$ cat src/rtl/booth_r4_seq_mul_pkg.sv
// Shared types and helpers for the sequential radix-4 Booth multiplier.
package mul_pkg;

  typedef enum logic [1:0] {
    IDLE = 2'd0,
    CALC = 2'd1,
    DONE = 2'd2
  } state_e;

  // One radix-4 Booth digit: magnitude one or two, optionally negated.
  typedef struct packed {
    logic neg;
    logic one;
    logic two;
  } booth_dig_t;

  function automatic int mul_ndig(input int width);
    return width / 2 + 1;
  endfunction

endpackage

$ cat src/rtl/booth_r4_seq_mul_if.sv
// Operand-issue and result handshakes of the sequential Booth multiplier.
interface booth_r4_seq_mul_if #(
  parameter int WIDTH = 16
);
  logic                 in_valid;
  logic                 in_ready;
  logic                 in_signed;
  logic [WIDTH-1:0]     in_a;
  logic [WIDTH-1:0]     in_b;
  logic                 out_valid;
  logic                 out_ready;
  logic [2*WIDTH-1:0]   out_product;
  logic                 busy;

  modport master (
    output in_valid, in_signed, in_a, in_b, out_ready,
    input  in_ready, out_valid, out_product, busy
  );

  modport slave (
    input  in_valid, in_signed, in_a, in_b, out_ready,
    output in_ready, out_valid, out_product, busy
  );
endinterface

$ cat src/rtl/booth_r4_seq_mul_enc.sv
// Radix-4 Booth recoder: {b[2i+1], b[2i], b[2i-1]} -> digit in {-2..+2}.
module booth_r4_enc
  import mul_pkg::*;
(
  input  logic [2:0]  win_i,
  output booth_dig_t  dig_o
);

  // 111 and 000 both encode zero, so neg is suppressed for 111.
  assign dig_o.neg = win_i[2] & ~(win_i[1] & win_i[0]);
  assign dig_o.one = win_i[1] ^ win_i[0];
  assign dig_o.two = (win_i == 3'b011) | (win_i == 3'b100);

endmodule

$ cat src/rtl/booth_r4_seq_mul.sv
// Sequential radix-4 Booth multiplier: one digit per clock, valid/ready on both sides.
module booth_r4_seq_mul
  import mul_pkg::*;
#(
  parameter int WIDTH = 16
) (
  input  logic               clk,
  input  logic               rst,
  booth_r4_seq_mul_if.slave  bus
);

  localparam int NDIG = mul_ndig(WIDTH);
  localparam int EW   = WIDTH + 2;
  localparam int AW   = 2 * WIDTH + 2;
  localparam int CW   = $clog2(NDIG);

  localparam logic [1:0]    S_IDLE   = IDLE;
  localparam logic [1:0]    S_CALC   = CALC;
  localparam logic [1:0]    S_DONE   = DONE;
  localparam logic [CW-1:0] LAST_DIG = CW'(NDIG - 1);

  if ((WIDTH % 2) != 0 || WIDTH < 4) begin : g_bad_width
    $error("booth_r4_seq_mul: WIDTH must be even and at least 4");
  end

  logic [1:0]         state_q, state_d;
  logic [CW-1:0]      cnt_q, cnt_d;
  logic [EW-1:0]      a_q, a_d;
  logic [EW:0]        b_q, b_d;
  logic [AW-1:0]      acc_q, acc_d;
  logic [2*WIDTH-1:0] prod_q, prod_d;

  logic               ext_sign_a, ext_sign_b;
  booth_dig_t         dig;
  logic [AW-1:0]      a_sx, pp_mag, pp, pp_sh;

  assign ext_sign_a = bus.in_signed & bus.in_a[WIDTH-1];
  assign ext_sign_b = bus.in_signed & bus.in_b[WIDTH-1];

  // b_q carries the implicit b[-1]=0 in bit 0 and shifts down two bits per
  // digit, so the current Booth window is always b_q[2:0].
  booth_r4_enc u_enc (
    .win_i (b_q[2:0]),
    .dig_o (dig)
  );

  assign a_sx   = {{(AW - EW){a_q[EW-1]}}, a_q};
  assign pp_mag = dig.two ? (a_sx << 1) : (dig.one ? a_sx : '0);
  assign pp     = dig.neg ? (~pp_mag + 1'b1) : pp_mag;
  assign pp_sh  = pp << {cnt_q, 1'b0};

  // NOTE: every always_comb output gets a default first so no path leaves it unassigned (no latches).
  always_comb begin
    state_d = state_q;
    cnt_d   = cnt_q;
    a_d     = a_q;
    b_d     = b_q;
    acc_d   = acc_q;
    prod_d  = prod_q;
    case (state_q)
      S_IDLE: begin
        if (bus.in_valid) begin
          a_d     = {{2{ext_sign_a}}, bus.in_a};
          b_d     = {{2{ext_sign_b}}, bus.in_b, 1'b0};
          acc_d   = '0;
          cnt_d   = '0;
          state_d = S_CALC;
        end
      end
      S_CALC: begin
        acc_d = acc_q + pp_sh;
        b_d   = b_q >> 2;
        cnt_d = cnt_q + 1'b1;
        if (cnt_q == LAST_DIG) begin
          cnt_d   = '0;
          prod_d  = acc_d[2*WIDTH-1:0];
          state_d = S_DONE;
        end
      end
      S_DONE: begin
        if (bus.out_ready) begin
          state_d = S_IDLE;
        end
      end
      default: state_d = S_IDLE;
    endcase
  end

  // NOTE: sequential state uses non-blocking assignments so all registers update together at the edge.
  always_ff @(posedge clk) begin
    if (rst) begin
      state_q <= S_IDLE;
      cnt_q   <= '0;
      a_q     <= '0;
      b_q     <= '0;
      acc_q   <= '0;
      prod_q  <= '0;
    end else begin
      state_q <= state_d;
      cnt_q   <= cnt_d;
      a_q     <= a_d;
      b_q     <= b_d;
      acc_q   <= acc_d;
      prod_q  <= prod_d;
    end
  end

  assign bus.in_ready    = (state_q == S_IDLE);
  assign bus.out_valid   = (state_q == S_DONE);
  assign bus.busy        = (state_q != S_IDLE);
  assign bus.out_product = prod_q;

endmodule
$ cat src/flat_wrapper.sv
// flat-port wrapper written by rule: the top's interface ports become plain ports
module booth_r4_seq_mul_flat import mul_pkg::*;
#(
  parameter int WIDTH = 16
)
  (clk, rst, bus_in_valid, bus_in_signed, bus_in_a, bus_in_b, bus_out_ready, bus_in_ready, bus_out_valid, bus_out_product, bus_busy);
  booth_r4_seq_mul_if #(.WIDTH(WIDTH)) bus_i ();
  input  logic clk;
  input  logic rst;
  input wire logic [$bits(bus_i.in_valid)-1:0] bus_in_valid;
  input wire logic [$bits(bus_i.in_signed)-1:0] bus_in_signed;
  input wire logic [$bits(bus_i.in_a)-1:0] bus_in_a;
  input wire logic [$bits(bus_i.in_b)-1:0] bus_in_b;
  input wire logic [$bits(bus_i.out_ready)-1:0] bus_out_ready;
  output wire logic [$bits(bus_i.in_ready)-1:0] bus_in_ready;
  output wire logic [$bits(bus_i.out_valid)-1:0] bus_out_valid;
  output wire logic [$bits(bus_i.out_product)-1:0] bus_out_product;
  output wire logic [$bits(bus_i.busy)-1:0] bus_busy;
  assign bus_i.in_valid = bus_in_valid;
  assign bus_i.in_signed = bus_in_signed;
  assign bus_i.in_a = bus_in_a;
  assign bus_i.in_b = bus_in_b;
  assign bus_i.out_ready = bus_out_ready;
  assign bus_in_ready = bus_i.in_ready;
  assign bus_out_valid = bus_i.out_valid;
  assign bus_out_product = bus_i.out_product;
  assign bus_busy = bus_i.busy;
  booth_r4_seq_mul #(.WIDTH(WIDTH)) u_core (.clk(clk), .rst(rst), .bus(bus_i));
endmodule
$ cat config.mk
export PLATFORM = asap7
export DESIGN_NAME = booth_r4_seq_mul_flat
export DESIGN_NICKNAME = d
export VERILOG_FILES = /design/src/rtl/booth_r4_seq_mul_pkg.sv /design/src/rtl/booth_r4_seq_mul_if.sv /design/src/rtl/booth_r4_seq_mul_enc.sv /design/src/rtl/booth_r4_seq_mul.sv /design/src/flat_wrapper.sv
export SDC_FILE = /design/constraint.sdc
export NUM_CORES = 1
export LEC_CHECK = 0
export ABC_CLOCK_PERIOD_IN_PS = 2630
export BUFFER_PORTS_ARGS = -buffer_cell BUFx4_ASAP7_75t_R
export CAP_MARGIN = 10
export CELL_PAD_IN_SITES_DETAIL_PLACEMENT = 0
export CELL_PAD_IN_SITES_GLOBAL_PLACEMENT = 1
export CORE_ASPECT_RATIO = 0.75
export CORE_MARGIN = 2.5
export CORE_UTILIZATION = 45
export CORNER = WC
export CTS_CLUSTER_SIZE = 20
export DETAILED_ROUTE_END_ITERATION = 12
export MAX_ROUTING_LAYER = M5
export PLACE_DENSITY = 0.89
export SYNTH_ARGS = -nofsm -noshare
export SYNTH_HDL_FRONTEND = slang
export SYNTH_HIERARCHICAL = 1
export SYNTH_MINIMUM_KEEP_SIZE = 0
export SYNTH_SLANG_ARGS = --single-unit
$ cat constraint.sdc
# times in ps, capacitances in fF
create_clock -name clk -period 2630 [get_ports clk]
set_clock_uncertainty 5 [all_clocks]
set_input_delay 394.5 -clock clk [delete_from_list [all_inputs] [get_ports clk]]
set_output_delay 394.5 -clock clk [all_outputs]
set_load 2 [all_outputs]
==> results of run 1 <==
-- synthesized netlist by cell type (2+ instances only) --
cell and instances:
DFFHQNx1 105, AND5x1 7, AO31x2 14, AO32x1 22, AND2x2 107, NOR2x1 46, OA22x2 2, OR5x1 13
MAJx2 21, BUFx2 115, OAI22x1 14, NAND2x1 118, XOR2x2 13, INVx2 2, OR4x1 30, AO211x2 10
AND4x1 27, AO22x1 4, AOI221x1 5, BUFx6f 4, AOI22x1 3, XNOR2x2 44, NAND3x1 10, OR3x1 55
NOR3x1 8, BUFx3 6, AOI211x1 26, OR2x2 26, OA21x2 58, AO221x1 17, OA221x2 2, AND3x1 59
AOI21x1 27, INVx1 94, FAx1 2, OA31x2 17, OA211x2 85, AO21x1 92, OAI21x1 25
-- cell families after synthesis --
| group | Yosys count |
|---|---|
| simple gates | 508 |
| flops | 105 |
| buf+inv | 222 |
| xor+xnor | 58 |
| compound gates | 424 |
| fa+ha+maj | 23 |
-- cell type report --
class | count | area (um2) | share of cell area, %
clock buffers | 9 | 1.575 | 0.9606
clock inverters | 7 | 1.939 | 1.183
inverters | 96 | 4.243 | 2.588
multi-input cells | 1013 | 113.5 | 69.27
flip-flops and latches | 105 | 30.62 | 18.68
well taps | 118 | 3.441 | 2.099
repair buffers | 89 | 8.558 | 5.221
-- per-layer routing --
| layer | wire length, um | up-vias | GRT usage (%) |
|---|---|---|---|
| M1 | - | 4764 | - |
| M2 | 1557 | 6800 | 20.08 |
| M3 | 1780 | 835 | 14.87 |
| M4 | 548 | 83 | 3.512 |
| M5 | 89 | 0 | 1.431 |
| M6 | 0 | 0 | - |
| M7 | 0 | - | - |
-- worst max path at each step --
stage / slack [ps] / end
2_1_floorplan: 1567 / u_core/bus.out_product[19]
3_3_place_gp: 1320 / u_core/acc_q[28]
3_5_place_dp: 1308 / u_core/acc_q[28]
4_1_cts: 1298 / u_core/bus.out_product[28]
5_1_grt: 1243 / u_core/bus.out_product[28]
6_report: 1283 / u_core/bus.out_product[28]
-- state kept, by name (all words and copies together), names as in the netlist --
name                    cells
u_core/acc_q               32
u_core/bus.out_product     32
u_core/cnt_q                4
u_core/a_q                 17
u_core/b_q                 18
u_core/state_q              2
-- per-stage QoR --
| stage | cell area [um2] | total power, mW | setup WS [ps] |
|---|---|---|---|
| floorplan | 158.0 | 0.09054 | 1567 |
| global placement | 160.4 | 0.09585 | 1320 |
| detailed placement | 160.4 | 0.09623 | 1308 |
| CTS | 163.9 | 0.1235 | 1298 |
| global route | 163.9 | 0.1272 | 1243 |
| finish | 163.9 | 0.1236 | 1283 |
-- power groups by stage --
stage	Clock [mW]	Sequential, mW	Combinational [mW]
final	0.0281	0.0419	0.0536
after global routing	0.0297	0.0420	0.0555
after CTS	0.0286	0.0419	0.0531
after detailed placement	0	0.0433	0.0529
after global placement	0	0.0433	0.0526
after floorplan	0	0.0427	0.0478
-- cell usage in the layout, fill, tap and decap left out, types with 13 or more instances in the layout --
| master | Yosys | layout |
|---|---|---|
| NAND2x1 | 118 | 118 |
| AND2x2 | 107 | 107 |
| DFFHQNx1 | 105 | 105 |
| INVx1 | 94 | 93 |
| AO21x1 | 92 | 92 |
| OA211x2 | 85 | 85 |
| BUFx4 | 1 | 71 |
| AND3x1 | 59 | 59 |
| OA21x2 | 58 | 58 |
| OR3x1 | 55 | 55 |
| NOR2x1 | 46 | 46 |
| XNOR2x2 | 44 | 44 |
| OR4x1 | 30 | 30 |
| AND4x1 | 27 | 27 |
| AOI21x1 | 27 | 27 |
| OR2x2 | 26 | 26 |
| AOI211x1 | 26 | 26 |
| OAI21x1 | 25 | 25 |
| AO32x1 | 22 | 22 |
| MAJx2 | 21 | 21 |
| BUFx2 | 115 | 18 |
| OA31x2 | 17 | 17 |
| AO221x1 | 17 | 17 |
| OAI22x1 | 14 | 14 |
| AO31x2 | 14 | 14 |
| OR5x1 | 13 | 13 |
| XOR2x2 | 13 | 13 |
==> results.sh, run 1 <==
export IMPL_cp_cell_sequence="INVx1, INVx2, OR3x1, OAI21x1, BUFx2, INVx2, AND3x1, OR4x1, OR5x1, OA211x2, AO21x1, OR5x1, OA211x2, XOR2x2, AND2x2, AND3x1, AOI221x1, NAND2x1, AND5x1, AO22x1"
export IMPL_power_share_clock_pct=22.7
export IMPL_min_delay_path_class="reg -> reg"
export IMPL_hpwl_um=3106
export IMPL_synthArstFlopShare_pct=0
export IMPL_slowest_stage="INVx2"
export IMPL_nNetsFinal=1353
export IMPL_final_fill_count=1779
export IMPL_synth_compound_area_share_pct=34.04
export IMPL_cp_data_required_time_ps=2689
export IMPL_synth_seq_cells=105
export IMPL_finalSetupViolations=0
export IMPL_drv_slew=0
export IMPL_critPathMaxFanout=41
export IMPL_cts_path_max_buffers=2
export IMPL_die_h_um=21.23
export IMPL_core_um2=343.2
export IMPL_avgViaCountPerCell=8.686
export IMPL_crit_cells=20
export IMPL_r2r_cells=20
export IMPL_io_pins=72
export IMPL_rsz0062_at_grt="no"
export IMPL_routabilityCongestion=0.6866
export IMPL_yosys_area_share_adder_pct=2.003
export IMPL_synth_area_leaders="DFFHQNx1, NAND2x1, OA211x2, AND2x2, BUFx2"
export IMPL_cts_tree="done"
export IMPL_seqPwrFrac_pct=33.9
export IMPL_final_util_pct=47.76
export IMPL_end_kind="flip-flop"
export IMPL_seq_area_frac_synth_pct=19.38
export IMPL_first_global_vias=10874
export IMPL_ctsHtreeMaxLevel=3
export IMPL_first_pass_iters=4
export IMPL_slew_headroom_pct=12.99
export IMPL_outcome="completed"
export IMPL_route_vias_total=12482
export IMPL_tightestPinTransition_ps=278.4
export IMPL_post_route_period_util_pct=51.22
export IMPL_leakage_nw=2194
export IMPL_r2r_end="u_core/bus.out_product[28]"
export IMPL_synth_xor_area_share_pct=5.897
export IMPL_yosysTopAreaCellShare_pct=19.38
export IMPL_rows=59
export IMPL_clk_pin_slew_ps=35
export IMPL_switching_share_pct=38.66
export IMPL_grt_max_degree=44
export IMPL_ctsResizeCount=0
export IMPL_final_cells=1437
export IMPL_start_util_pct=46.03
export IMPL_synth_simple_gate_area_share_pct=29.93
export IMPL_synth_cell_types=44
export IMPL_cts_setup_buffers=0
export IMPL_startpoint="u_core/b_q[2]"
export IMPL_power_per_cell_area_nw_per_um2=753.9
export IMPL_max_vdd_ir_drop_uv=525.8
export IMPL_synth_comb_area_leader="compound AO/OA/AOI/OAI gates"
export IMPL_max_freq_mhz=742.3
export IMPL_combPwrFrac_pct=43.4
export IMPL_crit_arrival_ps=1407
export IMPL_power_internal_mw=0.07361
export IMPL_cts_root_buf="BUFx8"
export IMPL_area_growth_synth_to_final_pct=3.756
export IMPL_drt_total_wl_um=3976
export IMPL_clock_latency_ps=89
export IMPL_r2r_slack_ps=1283
export IMPL_crit_reg2reg_launch="u_core/b_q[2]"
export IMPL_portBuffers=71
export IMPL_hold_viol=0
export IMPL_ant_nets=0
export IMPL_gr_total_overflow=0
export IMPL_synth_avg_cell_area_um2=0.1179
export IMPL_drc=0
export IMPL_syn_nets=1379
export IMPL_grt_pass1_wl_um=6005
export IMPL_num_antenna_cells=0
export IMPL_dieWidth_um=26.64
export IMPL_period_minus_slack_ps=1347
export IMPL_min_to="u_core/b_q[1]"
export IMPL_cts_hold_fix_buffers=0
export IMPL_crit_type="reg -> reg"
export IMPL_dp_cells=1421
export IMPL_syn_inst=1340
export IMPL_worstHoldStart="u_core/b_q[3]"
export IMPL_synth_top_area_cell="DFFHQNx1"
export IMPL_grt_total_usage_pct=10.63
export IMPL_syn_area_um2=158.0
export IMPL_synth_ff_type="DFFHQNx1"
export IMPL_hold_slack_ps=79.32
export IMPL_cts_buffers_inserted=9
export IMPL_cp_start_kind="flip-flop"
export IMPL_tns_ps=0
export IMPL_critPathMaxStageDelay_ps=123
export IMPL_drt_wirelength_per_cell_um=2.767
export IMPL_ys_warn_count=34
export IMPL_drt_iter0_drc=475
export IMPL_net_switching_power_mw=0.04778
export IMPL_min_path_cells=1
export IMPL_cp_num_buf_inv=4
export IMPL_worst_path_dominant_cell_family="simple AND/OR/NAND/NOR gates"
export IMPL_drive_above_1_share_pct=38.67
export IMPL_die_area_um2=565.4
export IMPL_numClockSinks=105
export IMPL_maxCapViolCount=0
Power figures use the tool's default switching activity.
==> run 2, diff against run 1 <==
- ABC_CLOCK_PERIOD_IN_PS: 2630 -> 1220
- CORE_UTILIZATION: 45 -> 44
- PLACE_DENSITY: 0.89 -> 0.91
- clock period: 2630 -> 1220 ps (I/O delays scaled with it)
==> results.sh, run 2 (synthesis gave the netlist of run 1 again) <==
export IMPL_outcome="completed"
export IMPL_path_common_cell="OR3x1"
export IMPL_die_area_um2=575.5
export IMPL_critPathMaxStageDelay_ps=124
export IMPL_final_common_cell="NAND2x1"
export IMPL_first_pass_iters=4
export IMPL_cts_path_max_buffers=2
export IMPL_power_internal_mw=0.1578
export IMPL_cts_root_buf="BUFx8"
export IMPL_leakage_nw=2206
export IMPL_rsz0062_at_grt="no"
export IMPL_drv_slew=0
export IMPL_rows=60
export IMPL_final_util_pct=46.53
export IMPL_final_cells=1448
export IMPL_hold_viol=0
export IMPL_cts_tree="done"
export IMPL_r2r_end="u_core/bus.out_product[30]"
export IMPL_worstHoldStart="u_core/b_q[9]"
export IMPL_combPwrFrac_pct=43.9
export IMPL_crit_arrival_ps=1227
export IMPL_numClockSinks=105
export IMPL_critPathMaxFanout=19
export IMPL_grt_max_degree=45
export IMPL_portBuffers=71
export IMPL_end_kind="flip-flop"
export IMPL_crit_reg2reg_launch="u_core/b_q[2]"
export IMPL_routabilityCongestion=0.6642
export IMPL_clk_pin_slew_ps=32
export IMPL_drc=0
export IMPL_slowest_stage="AND5x1"
export IMPL_cp_start_kind="flip-flop"
export IMPL_grt_total_usage_pct=10.44
export IMPL_drt_wirelength_per_cell_um=2.751
export IMPL_grt_pass1_wl_um=6000
export IMPL_hpwl_um=3115
export IMPL_min_delay_path_class="reg -> reg"
export IMPL_seqPwrFrac_pct=34.7
export IMPL_num_antenna_cells=0
export IMPL_dp_cells=1433
export IMPL_io_pins=72
export IMPL_first_global_vias=10710
export IMPL_min_path_cells=1
export IMPL_r2r_slack_ps=50
export IMPL_cp_data_required_time_ps=1276
export IMPL_cp_cell_sequence="INVx1, INVx2, OR3x1, OAI21x1, BUFx3, OR3x1, AND4x1, AND5x1, AO211x2, OAI21x1, OR4x1, AOI211x1, XNOR2x2, NAND2x1, OA21x2, OR3x1, OA211x2, XNOR2x2, AO22x1"
export IMPL_start_util_pct=44.70
export IMPL_power_per_cell_area_nw_per_um2=1581
export IMPL_nNetsFinal=1363
export IMPL_hold_slack_ps=79.28
export IMPL_clock_latency_ps=86
export IMPL_die_h_um=21.41
export IMPL_post_route_period_util_pct=95.93
export IMPL_switching_share_pct=38.46
export IMPL_drive_above_1_share_pct=39.08
export IMPL_finalSetupViolations=0
export IMPL_power_share_clock_pct=21.4
export IMPL_r2r_cells=19
export IMPL_avgViaCountPerCell=8.787
export IMPL_tightestPinTransition_ps=286.2
export IMPL_gr_total_overflow=0
export IMPL_period_minus_slack_ps=1170
export IMPL_net_switching_power_mw=0.1000
export IMPL_ctsHtreeMaxLevel=3
export IMPL_final_cell_mix="NAND2x1, AND2x2, DFFHQNx1, INVx1, AO21x1"
export IMPL_max_vdd_ir_drop_uv=983.4
export IMPL_dieWidth_um=26.88
export IMPL_ant_nets=0
export IMPL_cts_setup_buffers=0
export IMPL_crit_type="reg -> reg"
export IMPL_tns_ps=0
export IMPL_slew_headroom_pct=10.57
export IMPL_core_um2=353.4
export IMPL_drt_total_wl_um=3984
export IMPL_max_freq_mhz=854.4
export IMPL_route_vias_total=12724
export IMPL_min_to="u_core/b_q[7]"
export IMPL_area_growth_synth_to_final_pct=4.097
export IMPL_cts_buffers_inserted=9
export IMPL_drt_iter0_drc=450
export IMPL_maxCapViolCount=0
-- run 2: metal layers --
layer | wire length, um | vias up | GRT usage, %
M1 | - | 4783 | -
M2 | 1571 | 6867 | 20.00
M3 | 1766 | 994 | 14.57
M4 | 588 | 80 | 3.265
M5 | 57 | 0 | 1.201
M6 | 0 | 0 | -
M7 | 0 | - | -
-- run 2: worst max-delay path by stage --
stage                     cells past startpoint          start                          to  slack, ps
after detailed placement                     19  u_core/b_q[2]  u_core/bus.out_product[30]         54
final                                        19  u_core/b_q[2]  u_core/bus.out_product[30]         50
after CTS                                    19  u_core/b_q[2]  u_core/bus.out_product[30]         49
after global placement                       19  u_core/b_q[2]  u_core/bus.out_product[30]         66
after floorplan                              24  u_core/b_q[2]  u_core/bus.out_product[19]        157
after global routing                         21  u_core/b_q[2]            u_core/acc_q[27]         18
-- run 2: power by group through the flow --
stage / combinational (mW) / sequential (mW) / clock, mW
6_report: 0.114 / 0.0902 / 0.0557
5_1_grt: 0.118 / 0.0904 / 0.0584
4_1_cts: 0.113 / 0.0902 / 0.0563
3_5_place_dp: 0.112 / 0.0931 / 0
3_3_place_gp: 0.112 / 0.0931 / 0
2_1_floorplan: 0.101 / 0.0917 / 0
-- run 2: final cells by class --
class	instances	area [um2]
fillers	1792	189.0
multi-input cells	1013	113.5
flip-flops and latches	105	30.62
repair buffers	99	9.390
inverters	96	4.243
well taps	120	3.499
clock inverters	6	1.589
clock buffers	9	1.575
-- run 2: critical path: cells and delay by family, from the launching register on --
family / cells / cell delay, ps
and+or+nand+nor: 7 / 461
AOI/OAI and AO/OA: 7 / 333
buffers and inverters: 3 / 135
xor gates and xnor gates: 2 / 119
DFF: 1 / 84
-- run 2: timing repair --
item	CTS	global route
setup endpoints to repair	0	2
hold buffers	0	0
resized for setup	0	1
hold endpoints to repair	0	0
-- run 2: through the flow --
| stage | power (mW) | cell area (um2) | setup WS [ps] |
|---|---|---|---|
| 2_1_floorplan | 0.1927 | 158.0 | 156.8 |
| 3_3_place_gp | 0.2047 | 161.3 | 65.57 |
| 3_5_place_dp | 0.2056 | 161.3 | 53.99 |
| 4_1_cts | 0.2592 | 164.4 | 48.56 |
| 5_1_grt | 0.2670 | 164.5 | 18.00 |
| 6_report | 0.2600 | 164.5 | 49.66 |
==> run 3, diff against run 2 <==
- HOLD_SLACK_MARGIN: default -> 10.0
- PLACE_DENSITY: 0.91 -> 0.9
==> results.sh, run 3 (synthesis gave the netlist of run 1 again) <==
export IMPL_outcome="completed"
export IMPL_ctsHtreeMaxLevel=3
export IMPL_dp_cells=1431
export IMPL_tightestPinTransition_ps=276.8
export IMPL_dr_wl_m4_um=580
export IMPL_grt_max_degree=53
export IMPL_combPwrFrac_pct=42.4
export IMPL_seqPwrFrac_pct=33.5
export IMPL_maxCapViolCount=0
export IMPL_routabilityCongestion=0.6721
export IMPL_m3_length_um=1809
export IMPL_grt_pass1_wl_um=6030
export IMPL_drive_above_1_share_pct=39.04
export IMPL_cts_tree="done"
export IMPL_end_kind="flip-flop"
export IMPL_first_pass_iters=4
export IMPL_drc=0
export IMPL_clock_latency_ps=88
export IMPL_route_vias_total=12677
export IMPL_period_minus_slack_ps=1184
export IMPL_power_internal_mw=0.1651
export IMPL_finalSetupViolations=0
export IMPL_slew_headroom_pct=13.50
export IMPL_cts_setup_buffers=0
export IMPL_crit_arrival_ps=1241
export IMPL_grt_total_usage_pct=10.49
export IMPL_crit_type="reg -> reg"
export IMPL_leakage_nw=2215
export IMPL_cts_hold_fix_buffers=0
export IMPL_critPathMaxFanout=30
export IMPL_start_util_pct=44.70
export IMPL_final_common_cell="NAND2x1"
export IMPL_power_total_mw=0.2688
export IMPL_post_route_period_util_pct=97.05
export IMPL_max_freq_mhz=844.6
export IMPL_core_um2=353.4
export IMPL_drt_total_wl_um=4004
export IMPL_num_antenna_cells=0
export IMPL_portBuffers=71
export IMPL_final_cell_mix="NAND2x1, AND2x2, DFFHQNx1, INVx1, AO21x1"
export IMPL_hold_viol=0
export IMPL_rsz0062_at_grt="no"
export IMPL_switching_share_pct=37.75
export IMPL_final_cells=1447
export IMPL_cts_path_max_buffers=2
export IMPL_nNetsFinal=1361
export IMPL_clk_pin_slew_ps=33
export IMPL_ant_nets=0
export IMPL_min_delay_path_class="reg -> reg"
export IMPL_max_vdd_ir_drop_uv=940.8
export IMPL_power_per_cell_area_nw_per_um2=1631
export IMPL_drt_iter0_drc=392
export IMPL_first_global_vias=10875
export IMPL_drt_wirelength_per_cell_um=2.767
export IMPL_rows=60
export IMPL_power_share_clock_pct=24.1
export IMPL_hpwl_um=3148
export IMPL_net_switching_power_mw=0.1015
export IMPL_avgViaCountPerCell=8.761
export IMPL_numClockSinks=105
export IMPL_drv_slew=0
export IMPL_cp_start_kind="flip-flop"
export IMPL_die_area_um2=575.5
export IMPL_area_growth_synth_to_final_pct=4.291
export IMPL_cts_root_buf="BUFx8"
export IMPL_cts_buffers_inserted=9
export IMPL_dieWidth_um=26.88
export IMPL_tns_ps=0
export IMPL_m2_length_um=1553
export IMPL_die_h_um=21.41
export IMPL_final_fill_count=1774
export IMPL_io_pins=72
export IMPL_gr_total_overflow=0
export IMPL_ctsResizeCount=0
export IMPL_cp_data_required_time_ps=1277
[run 3: changes by cell type in the layout (fill, tap and decap cells not counted)]
cell	delta
BUFx24	+1
CKINVDCx8	+1
CKINVDCx5p33	+1
BUFx4f	+1
CKINVDCx11	+1
INVx3	-1
BUFx2	-2
CKINVDCx6p67	-3
[run 3: layer usage]
metal  part of all wire (%)  track usage [%]
M4                       14            3.060
M7                        0                -
M5                      1.5            1.228
M2                       39            19.87
M6                        0                -
M3                       45            15.02
[run 3: through the flow]
stage / hold slack [ps] / setup WS [ps] / area [um2] / util (%)
after floorplan: 75.99 / 156.8 / 158.0 / -
final: 77.89 / 35.97 / 164.8 / 46.62
after detailed placement: 78.93 / 54.98 / 161.2 / 45.60
after CTS: 76.44 / 46.93 / 164.8 / 46.62
after global placement: 77.49 / 66.12 / 161.2 / 45.60
after global routing: 79.72 / 4.462 / 164.8 / 46.62
[run 3: final cells by class]
cell class              count  area (um2)  area share (%)
clock inverters             5       1.487          0.9026
multi-input cells        1013       113.5           68.91
repair buffers             97       9.244           5.610
clock buffers              11       2.129           1.292
flip-flops and latches    105       30.62           18.58
inverters                  96       4.243           2.575
well taps                 120       3.499           2.124
[run 3: path summary, 6_finish.rpt]
| check | start | to | slack [ps] | depth (start not counted) |
|---|---|---|---|---|
| worst min register to register | u_core/b_q[4] | u_core/b_q[2] | 78 | 1 |
| worst max register to register | u_core/b_q[2] | u_core/acc_q[27] | 36 | 20 |
| worst max-delay path | u_core/b_q[2] | u_core/acc_q[27] | 36 | 20 |
| worst min-delay path | u_core/b_q[4] | u_core/b_q[2] | 78 | 1 |
[run 3: critical path: stages, from the launching register on]
cell      delay, ps
DFFHQNx1         84
INVx1            38
INVx2            15
OR3x1            49
OAI21x1          43
BUFx6f           73
AND2x2           47
AO21x1           36
AO31x2           58
AND5x1          117
AOI21x1          84
AO221x1          61
AO21x1           37
AO221x1          71
XNOR2x2          53
OR4x1            66
OA221x2          58
AND2x2           37
OR5x1            72
AND3x1           29
NOR2x1           15
[run 3: power by group through the flow]
| stage | clock [mW] | combinational (mW) | sequential [mW] |
|---|---|---|---|
| 3_3_place_gp | 0 | 0.112 | 0.0931 |
| 5_1_grt | 0.0676 | 0.118 | 0.0903 |
| 3_5_place_dp | 0 | 0.112 | 0.0931 |
| 2_1_floorplan | 0 | 0.101 | 0.0917 |
| 6_report | 0.0648 | 0.114 | 0.0901 |
| 4_1_cts | 0.0652 | 0.113 | 0.0901 |
